File: src/rtl/dft4_loader_if.sv
// Stream-in / frame-out bundle for the DFT_4 input loader.
// Optional s_last/err_align exist only when DFT4_LOADER_LAST_EN is defined.
interface dft4_loader_if #(
  parameter int unsigned N = 32
);
  logic         flush;
  logic         s_valid;
  logic         s_ready;
  logic [N-1:0] s_re;
  logic [N-1:0] s_im;
  logic         m_valid;
  logic         m_ready;
  logic [N-1:0] ar, ai, br, bi, cr, ci, dr, di;
  logic [1:0]   fill_idx;
`ifdef DFT4_LOADER_LAST_EN
  logic         s_last;
  logic         err_align;
`endif

  // Environment side: produces samples, consumes frames
  modport master (
    output flush, s_valid, s_re, s_im, m_ready,
    input  s_ready, m_valid, ar, ai, br, bi, cr, ci, dr, di, fill_idx
`ifdef DFT4_LOADER_LAST_EN
    , output s_last
    , input  err_align
`endif
  );

  // Loader side
  modport slave (
    input  flush, s_valid, s_re, s_im, m_ready,
    output s_ready, m_valid, ar, ai, br, bi, cr, ci, dr, di, fill_idx
`ifdef DFT4_LOADER_LAST_EN
    , input  s_last
    , output err_align
`endif
  );
endinterface

File: src/rtl/dft4_input_loader.sv
// Ping-pong loader packing a serial complex stream into 4-sample frames for DFT_4.
// Optional macro DFT4_LOADER_LAST_EN adds s_last framing with zero-fill and err_align.
module dft4_input_loader #(
  parameter int unsigned N = 32
) (
  input  logic           clk,
  input  logic           rst_n,
  dft4_loader_if.slave   bus
);
  localparam int unsigned NSLOT = 4;

  logic [N-1:0] r_re [2][NSLOT];
  logic [N-1:0] r_im [2][NSLOT];
  logic [1:0]   r_full;
  logic         r_wr_bank;
  logic         r_rd_bank;
  logic [1:0]   r_idx;

  logic         w_s_ready;
  logic         w_m_valid;
  logic         w_accept;
  logic         w_drain;
  logic         w_close;
  logic [1:0]   w_full_nxt;

  assign w_s_ready = !r_full[r_wr_bank];
  assign w_m_valid = r_full[r_rd_bank];
  assign w_accept  = bus.s_valid && w_s_ready;
  assign w_drain   = w_m_valid && bus.m_ready;

`ifdef DFT4_LOADER_LAST_EN
  logic r_err_align;
  assign w_close       = w_accept && ((r_idx == 2'd3) || bus.s_last);
  assign bus.err_align = r_err_align;

  // Misaligned frame end: count reached 4 without s_last, or s_last came early
  always_ff @(posedge clk or negedge rst_n) begin
    if (!rst_n) begin
      r_err_align <= 1'b0;
    end else if (bus.flush) begin
      r_err_align <= 1'b0;
    end else begin
      r_err_align <= w_accept && ((r_idx == 2'd3) != bus.s_last);
    end
  end
`else
  assign w_close = w_accept && (r_idx == 2'd3);
`endif

  // Completion and drain always touch different banks, so both may apply
  always_comb begin
    w_full_nxt = r_full;
    if (w_drain) w_full_nxt[r_rd_bank] = 1'b0;
    if (w_close) w_full_nxt[r_wr_bank] = 1'b1;
  end

  always_ff @(posedge clk or negedge rst_n) begin
    if (!rst_n) begin
      r_full    <= 2'b00;
      r_wr_bank <= 1'b0;
      r_rd_bank <= 1'b0;
      r_idx     <= 2'd0;
    end else if (bus.flush) begin
      r_full    <= 2'b00;
      r_wr_bank <= 1'b0;
      r_rd_bank <= 1'b0;
      r_idx     <= 2'd0;
    end else begin
      r_full <= w_full_nxt;
      if (w_accept) r_idx <= w_close ? 2'd0 : r_idx + 2'd1;
      if (w_close)  r_wr_bank <= ~r_wr_bank;
      if (w_drain)  r_rd_bank <= ~r_rd_bank;
    end
  end

  // Sample storage; slots after an early close are zero-filled
  always_ff @(posedge clk or negedge rst_n) begin
    if (!rst_n) begin
      for (int b = 0; b < 2; b++) begin
        for (int j = 0; j < NSLOT; j++) begin
          r_re[b][j] <= '0;
          r_im[b][j] <= '0;
        end
      end
    end else if (bus.flush) begin
      for (int b = 0; b < 2; b++) begin
        for (int j = 0; j < NSLOT; j++) begin
          r_re[b][j] <= '0;
          r_im[b][j] <= '0;
        end
      end
    end else if (w_accept) begin
      for (int j = 0; j < NSLOT; j++) begin
        if (2'(j) == r_idx) begin
          r_re[r_wr_bank][j] <= bus.s_re;
          r_im[r_wr_bank][j] <= bus.s_im;
        end else if (w_close && (2'(j) > r_idx)) begin
          r_re[r_wr_bank][j] <= '0;
          r_im[r_wr_bank][j] <= '0;
        end
      end
    end
  end

  assign bus.s_ready  = w_s_ready;
  assign bus.m_valid  = w_m_valid;
  assign bus.fill_idx = r_idx;
  assign bus.ar = r_re[r_rd_bank][0];
  assign bus.ai = r_im[r_rd_bank][0];
  assign bus.br = r_re[r_rd_bank][1];
  assign bus.bi = r_im[r_rd_bank][1];
  assign bus.cr = r_re[r_rd_bank][2];
  assign bus.ci = r_im[r_rd_bank][2];
  assign bus.dr = r_re[r_rd_bank][3];
  assign bus.di = r_im[r_rd_bank][3];
endmodule

File: src/flat_wrapper.sv
// flat-port wrapper written by rule: the top's interface ports become plain ports
module dft4_input_loader_flat 
#(
  parameter int unsigned N = 32
)
  (clk, rst_n, bus_flush, bus_s_valid, bus_s_re, bus_s_im, bus_m_ready, bus_s_ready, bus_m_valid, bus_ar, bus_ai, bus_br, bus_bi, bus_cr, bus_ci, bus_dr, bus_di, bus_fill_idx);
  dft4_loader_if #(.N(N)) bus_i ();
  input  logic clk;
  input  logic rst_n;
  input wire logic [$bits(bus_i.flush)-1:0] bus_flush;
  input wire logic [$bits(bus_i.s_valid)-1:0] bus_s_valid;
  input wire logic [$bits(bus_i.s_re)-1:0] bus_s_re;
  input wire logic [$bits(bus_i.s_im)-1:0] bus_s_im;
  input wire logic [$bits(bus_i.m_ready)-1:0] bus_m_ready;
  output wire logic [$bits(bus_i.s_ready)-1:0] bus_s_ready;
  output wire logic [$bits(bus_i.m_valid)-1:0] bus_m_valid;
  output wire logic [$bits(bus_i.ar)-1:0] bus_ar;
  output wire logic [$bits(bus_i.ai)-1:0] bus_ai;
  output wire logic [$bits(bus_i.br)-1:0] bus_br;
  output wire logic [$bits(bus_i.bi)-1:0] bus_bi;
  output wire logic [$bits(bus_i.cr)-1:0] bus_cr;
  output wire logic [$bits(bus_i.ci)-1:0] bus_ci;
  output wire logic [$bits(bus_i.dr)-1:0] bus_dr;
  output wire logic [$bits(bus_i.di)-1:0] bus_di;
  output wire logic [$bits(bus_i.fill_idx)-1:0] bus_fill_idx;
  assign bus_i.flush = bus_flush;
  assign bus_i.s_valid = bus_s_valid;
  assign bus_i.s_re = bus_s_re;
  assign bus_i.s_im = bus_s_im;
  assign bus_i.m_ready = bus_m_ready;
  assign bus_s_ready = bus_i.s_ready;
  assign bus_m_valid = bus_i.m_valid;
  assign bus_ar = bus_i.ar;
  assign bus_ai = bus_i.ai;
  assign bus_br = bus_i.br;
  assign bus_bi = bus_i.bi;
  assign bus_cr = bus_i.cr;
  assign bus_ci = bus_i.ci;
  assign bus_dr = bus_i.dr;
  assign bus_di = bus_i.di;
  assign bus_fill_idx = bus_i.fill_idx;
  dft4_input_loader #(.N(N)) u_core (.clk(clk), .rst_n(rst_n), .bus(bus_i));
endmodule
File: config.mk
export PLATFORM = asap7
export DESIGN_NAME = dft4_input_loader_flat
export DESIGN_NICKNAME = d
export VERILOG_FILES = /design/src/rtl/dft4_loader_if.sv /design/src/rtl/dft4_input_loader.sv /design/src/flat_wrapper.sv
export SDC_FILE = /design/constraint.sdc
export NUM_CORES = 1
export LEC_CHECK = 0
export BUFFER_PORTS_ARGS = -buffer_cell BUFx2_ASAP7_75t_R
export CAP_MARGIN = 20
export CORE_MARGIN = 3
export CORE_UTILIZATION = 28
export CORNER = TC
export CTS_BUF_LIST = BUFx16f_ASAP7_75t_R
export DETAILED_ROUTE_END_ITERATION = 12
export MAX_ROUTING_LAYER = M5
export PLACE_DENSITY = 0.47
export SLEW_MARGIN = 20
export SYNTH_ARGS = -nofsm -noshare
export SYNTH_HDL_FRONTEND = slang
export SYNTH_SLANG_ARGS = --single-unit
export TNS_END_PERCENT = 20
File: constraint.sdc
# times in ps, capacitances in fF
create_clock -name clk -period 340 [get_ports clk]
set_clock_uncertainty 10 [all_clocks]
set_input_delay 68 -clock clk [delete_from_list [all_inputs] [get_ports clk]]
set_output_delay 68 -clock clk [all_outputs]
set_load 10 [all_outputs]
==> flow_summary_export.csv, run 1 <==
group,metric,value,unit
worst_setup_path,timing.rr.end,"u_core.r_im[67]",
place,port_buffers,328,
worst_setup_path,cp_max_fo,12,
sta,hold_slack,11.8,ps
yosys,ys_seq_elements,518,
worst_setup_path,crit_type,"flip-flop to output pin",
clock_tree,cts-root-buf,"BUFx16f",
cells_and_area,fin_cells,3376,
run_status,outcome,"finished with violations",
global_route,grt_pass1_vias,23000,
yosys,synth.most_common_cell,"DFFASRHQNx1",
yosys,synth_ff_type,"DFFASRHQNx1",
worst_setup_path,worstPathRequired,262,ps
yosys,yosysSeqAreaShare,54.6,%
yosys,syn-cell-area,359,µm²
worst_setup_path,cp-start-kind,"flip-flop",
yosys,synth_cell_types,31,
power_and_ir_drop,vdd_drop_max,0.00522,V
yosys,synthTopCellsByArea,"DFFASRHQNx1 (55%), OAI22x1 (13%), NAND2x1 (7.9%)",
worst_setup_path,crit_start,"u_core.r_rd_bank",
detailed_routing,drtPass1Iterations,5,
yosys,synth_top_area_cell,"DFFASRHQNx1",
cells_and_area,final_layout_size_suffix_gt1_share,29.8,%
clock_tree,cts_tree,"built",
worst_setup_path,critPathSlowestCell,"DFFASRHQNx1",
clock_tree,cts.htree.levels,1,
worst_setup_path,cp_common_cell,"BUFx4f",
power_and_ir_drop,power_density,6720,nW/µm²
sta,finalHoldViolCount,0,
place,gp_congestion,0.597,
worst_setup_path,reg2reg_depth,5,
detailed_routing,ant_nets,0,
detailed_routing,wl_m2,5.03,mm
flow_run,cap_violations,0,
detailed_routing,wl,12.5,mm
detailed_routing,vias_per_cell,8.10,
clock_tree,cts_made_buffers,31,
cells_and_area,fin_nets,3094,
worst_setup_path,worstPathArrival,331,ps
floorplanning,die_h,41.8,µm
floorplanning,design.core.area,1270,µm²
clock_tree,path_clk_slew,16,ps
place,pre_cts_ws,11.2,ps
power_and_ir_drop,finalPower,3040,µW
sta,fmax,2440,MHz
yosys,synthCells,2122,
floorplanning,initial_utilization,28.4,%
global_route,grt_remaining_overflow,0,
sta,setup_violations,260,
clock_tree,clock_sinks,518,
place,hpwl,8.50,mm
worst_setup_path,rrSetupSlack,5,ps
detailed_routing,dr_wl_m3,5.69,mm
yosys,yosysWarnings,1,
cells_and_area,area_growth,25.8,%
floorplanning,die_area,1750,µm²
worst_setup_path,cp-endpoint,"bus_dr[0]",
floorplanning,die_x,41.8,µm
power_and_ir_drop,p_leak,0.384,µW
sta,setup_tns,-14473,ps
detailed_routing,num_vias,27300,
sta,worstMarginPinSlew,199,ps
sta,min_period_over_period,120,%
place,dp_cells,3222,
global_route,grt_max_degree,71,
yosys,synthArstFlopShare,100,%
cells_and_area,insertedDiodeCount,0,
worst_setup_path,r2r_start,"u_core.r_wr_bank",
hold_path,hp-class,"input pin to flip-flop",
clock_tree,clk_latency,88,ps
detailed_routing,post-route-drc-count,0,
yosys,syn_avg_cell_area,0.169,µm²
yosys,synth_top_area_share,54.6,%
yosys,yosys-top-cells-count,"DFFASRHQNx1 (518), NAND2x1 (324), OAI22x1 (320)",
sta,finalWorstSetupSlack,-69.3,ps
worst_setup_path,crit_chain,"INVx4 -> BUFx6f -> BUFx12f -> BUFx4f -> NAND2x1 -> OA21x2 -> BUFx4f",
global_route,grt_pass1_wl,17.1,mm
worst_setup_path,critical_path.max_stage_delay,76,ps
sta,slew_violations,0,
run_status,violations,"setup timing",
detailed_routing,wl_m4,1.51,mm
clock_tree,clk_path_buf_depth,3,
global_route,grt_usage,10.4,%
detailed_routing,drt_iter0_markers,726,
floorplanning,io_pins,329,
worst_setup_path,worst_setup_path_end_kind,"output pin",
sta,fin_crit,409,ps
detailed_routing,wl_per_cell,3.71,µm
sta,rsz0062_at_grt,"true",
sta,relSlewSlack,37.8,%
floorplanning,num_rows,131,
## layer usage
layer,part of all wire (%),GRT usage (%),up-vias
M7,0,-,-
M6,0,-,0
M5,2.4,1.31,0
M4,12,3.00,213
M3,45,15.0,1981
M2,40,19.9,16400
M1,-,-,8787
## how the worst min path moves through the flow
stage | slack (ps) | from | cells past startpoint | endpoint
floorplan | 37 | rst_n | 0 | u_core.bus.fill_idx[0]
global placement | 46 | u_core.r_im[202] | 1 | u_core.r_im[202]
detailed placement | 46 | u_core.r_im[199] | 1 | u_core.r_im[199]
CTS | 0.4 | rst_n | 2 | u_core.r_im[150]
global route | 4 | bus_s_re[24] | 2 | u_core.r_re[248]
finish | 12 | bus_s_im[0] | 3 | u_core.r_im[192]
## repair_timing
action | 4_1_cts | 5_1_grt
endpoints found under the setup margin | 260 | 279
endpoints found under the hold margin | 244 | 0
gates cloned | 0 | 18
gates resized for setup | 274 | 421
setup buffers | 1 | 15
pin swaps | 0 | 31
hold buffers | 64 | 0
## power breakdown
group	internal, µW	switching (µW)
sequential	1050	16.7
clock	653	685
combinational	194	436
total	1900	1140
## sequential cells by signal (all words and copies together), names as in the netlist
name	flops
u_core.r_rd_bank	1
u_core.r_re	256
u_core.r_wr_bank	1
u_core.r_full	2
u_core.bus.fill_idx	2
u_core.r_im	256
## per-stage QoR
step           util, %  instance area (µm²)
4_1_cts           34.4                  435
2_1_floorplan        -                  382
6_report          35.7                  452
5_1_grt           35.7                  452
3_5_place_dp      32.6                  413
3_3_place_gp      32.6                  413
## placed cells by master (no fill, tap or decap), drive strengths merged, types with 4 or more instances in the layout
| master | count |
|---|---|
| BUF | 585 |
| DFFASRHQN | 518 |
| TIEHI | 518 |
| NAND2 | 327 |
| OAI22 | 320 |
| INV | 227 |
| OA21 | 197 |
| AO32 | 192 |
| AND2 | 67 |
| AOI21 | 65 |
| AND4 | 6 |
| AO21 | 6 |
| AND3 | 5 |
| OR3 | 4 |
| NOR2 | 4 |
## cells by family after synthesis
group / after synthesis / share of synthesized area, %
DFF: 518 / 54.6
buffers and inverters: 403 / 7.80
and+or+nand+nor: 420 / 10.5
other: 1 / 0.0122
AOI/OAI and AO/OA: 780 / 27.1
## layout make-up
type / instances / area [µm²]
clock buffer: 31 / 9.94
clock inverter: 25 / 1.81
fill: 5827 / 814
inverter: 201 / 8.95
multi-input combinational: 1200 / 138
sequential: 518 / 196
tap: 328 / 9.56
tie: 518 / 22.7
timing repair buffer: 554 / 64.8
timing repair inverter: 1 / 0.0875
## critical path: cells and delay by family, from the launching register on
| kind | cells | cell delay [ps] |
|---|---|---|
| buf+inv | 5 | 120 |
| flops | 1 | 76 |
| compound gates | 1 | 25 |
| simple gates | 1 | 17 |
No activity file was read; power rests on OpenSTA's default activity.
==> run 2, diff against run 1 <==
- CTS_BUF_LIST: BUFx16f_ASAP7_75t_R -> BUFx2_ASAP7_75t_R
==> run 2 against run 1 <==
The run still ends with setup timing unresolved; sequential cell count unchanged; design area up 4.6%; worst hold slack better by 8.2 ps; cell count up 12%; fmax down 15%; die area unchanged; critical endpoint is now bus_bi[25]; largest power group unchanged.
==> flow_summary_export.csv, run 2 (synthesized netlist as in run 1, its figures left out) <==
group,metric,value,unit
power_and_ir_drop,vdd_drop_max,0.00155,V
global_route,grt_max_degree,71,
cells_and_area,insertedDiodeCount,0,
floorplanning,die_x,41.8,µm
clock_tree,cts_tree,"built",
worst_setup_path,critical_path.max_stage_delay,78,ps
place,hpwl,8.50,mm
flow_run,cap_violations,0,
worst_setup_path,worstPathRequired,262,ps
worst_setup_path,crit_chain,"BUFx6f -> BUFx16f -> AND2x2 -> AOI21x1 -> BUFx2",
clock_tree,cts-root-buf,"BUFx2",
hold_path,hp-class,"input pin to async pin",
global_route,grt_pass1_vias,25100,
global_route,grt_usage,11.0,%
sta,rsz0062_at_grt,"true",
cells_and_area,final_util,37.4,%
cells_and_area,fin_nets,3460,
sta,setup_violations,278,
clock_tree,path_clk_slew,30,ps
global_route,grt_remaining_overflow,0,
worst_setup_path,crit_start,"u_core.r_rd_bank",
cells_and_area,final_cell_mix,"BUFx2 (601), DFFASRHQNx1 (518), TIEHIx1 (518)",
floorplanning,initial_utilization,28.4,%
detailed_routing,num_vias,29300,
worst_setup_path,critPathSlowestCell,"DFFASRHQNx1",
clock_tree,clock_sinks,518,
sta,finalWorstSetupSlack,-143,ps
detailed_routing,post-route-drc-count,0,
place,pre_cts_ws,11.2,ps
floorplanning,io_pins,329,
sta,fmax,2070,MHz
detailed_routing,ant_nets,0,
place,gp_congestion,0.597,
worst_setup_path,critPathTopFamily,"buffers and inverters",
worst_setup_path,rrSetupSlack,-13,ps
run_status,violations,"setup timing",
sta,finalHoldViolCount,0,
worst_setup_path,cp_max_fo,34,
floorplanning,die_h,41.8,µm
sta,fin_crit,483,ps
clock_tree,cts_made_buffers,98,
worst_setup_path,cp-start-kind,"flip-flop",
worst_setup_path,r2r_start,"u_core.r_wr_bank",
detailed_routing,drt_iter0_markers,610,
worst_setup_path,worst-path-stages,5,
detailed_routing,wl,13.1,mm
run_status,outcome,"finished with violations",
worst_setup_path,cp_num_buf_inv,3,
global_route,grt_pass1_wl,17.9,mm
clock_tree,cts.htree.levels,3,
worst_setup_path,cp-endpoint,"bus_bi[25]",
detailed_routing,drtPass1Iterations,4,
worst_setup_path,crit_type,"flip-flop to output pin",
sta,min_period_over_period,142,%
worst_setup_path,worstPathArrival,405,ps
detailed_routing,vias_per_cell,7.73,
sta,relSlewSlack,33.5,%
clock_tree,clk_path_buf_depth,3,
power_and_ir_drop,p_leak,0.395,µW
sta,worstMarginPinSlew,213,ps
cells_and_area,final_layout_size_suffix_gt1_share,38.8,%
floorplanning,num_rows,131,
detailed_routing,wl_per_cell,3.45,µm
cells_and_area,layout_commonest_cell,"BUFx2",
sta,setup_tns,-28557,ps
worst_setup_path,reg2reg_depth,6,
cells_and_area,area_growth,31.6,%
floorplanning,die_area,1750,µm²
place,port_buffers,328,
clock_tree,clk_latency,128,ps
sta,slew_violations,0,
cells_and_area,largestRegisters,"u_core.r_im x256, u_core.r_re x256",
worst_setup_path,worst_setup_path_end_kind,"output pin",
worst_setup_path,timing.rr.end,"u_core.r_re[194]",
floorplanning,design.core.area,1270,µm²
power_and_ir_drop,power_density,6130,nW/µm²
run 2: cell types whose count changed in the layout (fill, tap and decap cells not counted), moves of 12 or more:
cell and delta:
BUFx16f -28, BUFx6f -39, BUFx2 +463, NAND2x1 -16, BUFx4f -12, INVx2 +18
BUFx3 +26, NAND2x2 +16
run 2: timing repair:
action | 4_1_cts | 5_1_grt
gates resized for setup | 268 | 351
setup buffers | 1 | 8
hold buffers | 344 | 28
pin swaps | 0 | 45
endpoints found under the setup margin | 267 | 310
endpoints found under the hold margin | 1020 | 76
cloned | 0 | 17
run 2: where the power goes:
| part | internal, µW | switching [µW] | total, µW |
|---|---|---|---|
| logic | 231 | 452 | 683 |
| registers | 1050 | 16.5 | 1060 |
| clock network | 439 | 716 | 1160 |
run 2: worst min path at each step:
| stage | slack, ps | depth (start not counted) | endpoint |
|---|---|---|---|
| 5_1_grt | 1 | 5 | u_core.r_im[249] |
| 2_1_floorplan | 37 | 0 | u_core.bus.fill_idx[0] |
| 6_report | 20 | 5 | u_core.r_im[121] |
| 4_1_cts | 0.05 | 5 | u_core.r_re[158] |
| 3_5_place_dp | 46 | 1 | u_core.r_im[199] |
| 3_3_place_gp | 46 | 1 | u_core.r_im[202] |
run 2: through the flow:
stage / instances / hold slack [ps] / total power [µW] / area (µm²)
2_1_floorplan: 2639 / 36.8 / 1490 / 382
3_3_place_gp: 3222 / 45.8 / 1660 / 413
3_5_place_dp: 3222 / 45.8 / 1670 / 413
4_1_cts: 3741 / 0.0486 / 2890 / 456
5_1_grt: 3793 / 1.00 / 3020 / 473
6_report: 3793 / 20.1 / 2900 / 473
run 2: per-layer routing:
metal	global-route usage (%)	routed length [µm]	vias up
M5	1.70	371	0
M1	-	-	9570
M2	20.1	5120	17300
M6	-	0	0
M4	3.88	1670	287
M3	15.8	5940	2121
M7	-	0	-
run 2: final cells by class:
type / count / area, µm²
clock buffer: 145 / 10.6
clock inverter: 29 / 1.75
fill: 5974 / 793
inverter: 201 / 8.95
multi-input combinational: 1200 / 138
sequential: 518 / 196
tap: 328 / 9.56
tie: 518 / 22.7
timing repair buffer: 854 / 84.9
run 2: worst register-to-register path, stage by stage, from the launching register on:
cell and delay (ps):
DFFASRHQNx1 91, BUFx6f 44, BUFx3 58, NAND2x1 74, BUFx2 26, OAI22x1 11, BUFx2 25
==> run 3, diff against run 2 <==
- CORE_ASPECT_RATIO: default -> 1.75
- SKIP_LAST_GASP: default -> 1
==> run 3 against run 2 <==
The run still ends with setup timing unresolved; design area is 1.7% higher; power is 4.1% lower; die area is 0.97% higher; sequential power hardly changed.
==> flow_summary_export.csv, run 3 (synthesized netlist as in run 1, its figures left out) <==
group,metric,value,unit
detailed_routing,wl_m2,4.73,mm
place,dpl_cell_area,415,µm²
floorplanning,io_pins,329,
detailed_routing,wl,13.4,mm
cells_and_area,largestRegisters,"u_core.r_im x256, u_core.r_re x256",
sta,fin_crit,467,ps
cells_and_area,insertedDiodeCount,0,
detailed_routing,post-route-drc-count,0,
detailed_routing,drt_iter0_markers,658,
place,hpwl,8.38,mm
floorplanning,die_h,53.4,µm
worst_setup_path,worst_setup_path_end_kind,"output pin",
detailed_routing,wl_per_cell,3.42,µm
global_route,grt_remaining_overflow,0,
global_route,grt_pass1_vias,25700,
clock_tree,clk_path_buf_depth,3,
sta,slew_violations,0,
power_and_ir_drop,power_density,5780,nW/µm²
run_status,outcome,"finished with violations",
place,gp_congestion,0.618,
detailed_routing,num_vias,29300,
clock_tree,cts-root-buf,"BUFx2",
cells_and_area,stdcell_area,481,µm²
sta,min_period_over_period,137,%
sta,fmax,2140,MHz
floorplanning,initial_utilization,28.3,%
cells_and_area,num-fill-cells,6114,
global_route,grt_pass1_wl,18.1,mm
worst_setup_path,worstPathArrival,389,ps
sta,rsz0062_at_grt,"true",
power_and_ir_drop,vdd_drop_max,0.00234,V
clock_tree,cts_made_buffers,89,
place,dp_cells,3306,
sta,setup_violations,320,
hold_path,hp-class,"input pin to flip-flop",
cells_and_area,final_layout_size_suffix_gt1_share,38.9,%
cells_and_area,layout_commonest_cell,"BUFx2",
run_status,violations,"setup timing",
sta,worstMarginPinSlew,243,ps
sta,finalHoldViolCount,0,
detailed_routing,vias_per_cell,7.49,
sta,setup_tns,-28984,ps
detailed_routing,wl_m4,1.47,mm
cells_and_area,area_growth,33.8,%
worst_setup_path,worstPathRequired,262,ps
place,port_buffers,328,
clock_tree,cts.htree.levels,3,
sta,relSlewSlack,24.1,%
floorplanning,die_area,1770,µm²
clock_tree,cts_tree,"built",
sta,finalWorstSetupSlack,-127,ps
clock_tree,clock_sinks,518,
flow_run,cap_violations,0,
detailed_routing,drtPass1Iterations,4,
worst_setup_path,cp-start-kind,"flip-flop",
clock_tree,clk_latency,126,ps
detailed_routing,ant_nets,0,
global_route,grt_max_degree,82,
global_route,grt_usage,11.0,%
floorplanning,die_x,33.1,µm
floorplanning,num_rows,174,
detailed_routing,dr_wl_m3,6.79,mm
floorplanning,design.core.area,1270,µm²
cells_and_area,fin_cells,3910,
worst_setup_path,crit_type,"flip-flop to output pin",
power_and_ir_drop,p_leak,0.412,µW
worst_setup_path,cp_max_fo,16,
cells_and_area,final_cell_mix,"BUFx2 (674), DFFASRHQNx1 (518), TIEHIx1 (518)",
cells_and_area,fin_nets,3494,
clock_tree,path_clk_slew,28,ps
==> run 3: changes by cell type in the layout (fill, tap and decap cells not counted), sizes merged <==
cell  before   now
INV      230   223
BUF      999  1015
==> run 3: path summary, 6_finish.rpt <==
check	end	start	depth (start not counted)	slack (ps)
worst max-delay path	bus_ci[20]	u_core.r_rd_bank	8	-127
worst min-delay path	u_core.r_im[204]	bus_s_im[12]	7	27
worst max register to register	u_core.r_im[193]	u_core.r_wr_bank	6	-32
worst min register to register	u_core.r_im[204]	u_core.r_im[204]	1	46
max in group asynchronous	u_core.r_re[206]	rst_n	7	94
min in group asynchronous	u_core.r_re[28]	rst_n	6	33
==> run 3: per-stage QoR <==
stage	hold WS, ps	total power, µW	util, %	setup WS [ps]
after floorplan	36.8	1490	-	15.7
after global placement	45.8	1660	32.7	-6.24
after detailed placement	46.0	1660	32.7	-8.54
after CTS	0.575	2780	36.4	-140
after global routing	0.429	2900	37.9	-163
final	26.8	2780	37.9	-127
==> run 3: what timing repair did <==
action	4_1_cts	5_1_grt
resized for setup	253	303
endpoints found under the hold margin	956	45
cloned	11	19
hold buffers	373	20
setup endpoints to repair	281	383
setup buffers	15	27
pin swaps	9	18
==> run 3: worst max-delay path, stage by stage (launching register included) <==
cell and delay (ps):
DFFASRHQNx1 73, INVx4 21, BUFx3 24, BUFx6f 17, BUFx12f 17, BUFx16f 23
NAND2x1 16, OA21x2 25, BUFx2 37
==> run 3: power by group <==
| part | internal (µW) | switching, µW | leakage (µW) |
|---|---|---|---|
| Sequential | 1050 | 16.7 | 0.0736 |
| Combinational | 231 | 451 | 0.329 |
| Clock | 360 | 678 | 0.00935 |
| Total | 1640 | 1150 | 0.412 |
==> run 3: cell type report <==
type / count / area [µm²] / area share, %
Tie cell: 518 / 22.7 / 4.71
Clock inverter: 22 / 1.39 / 0.288
Sequential cell: 518 / 196 / 40.8
Timing Repair Buffer: 897 / 92.3 / 19.2
Inverter: 201 / 8.95 / 1.86
Multi-Input combinational cell: 1200 / 138 / 28.7
Tap cell: 436 / 12.7 / 2.64
Clock buffer: 118 / 8.60 / 1.79
==> run 3: layer usage <==
metal  global-route usage, %  part of all wire [%]
M6                         -                     0
M3                      17.7                    51
M5                      1.95                   2.7
M4                      3.11                    11
M7                         -                     0
M2                      18.2                    35
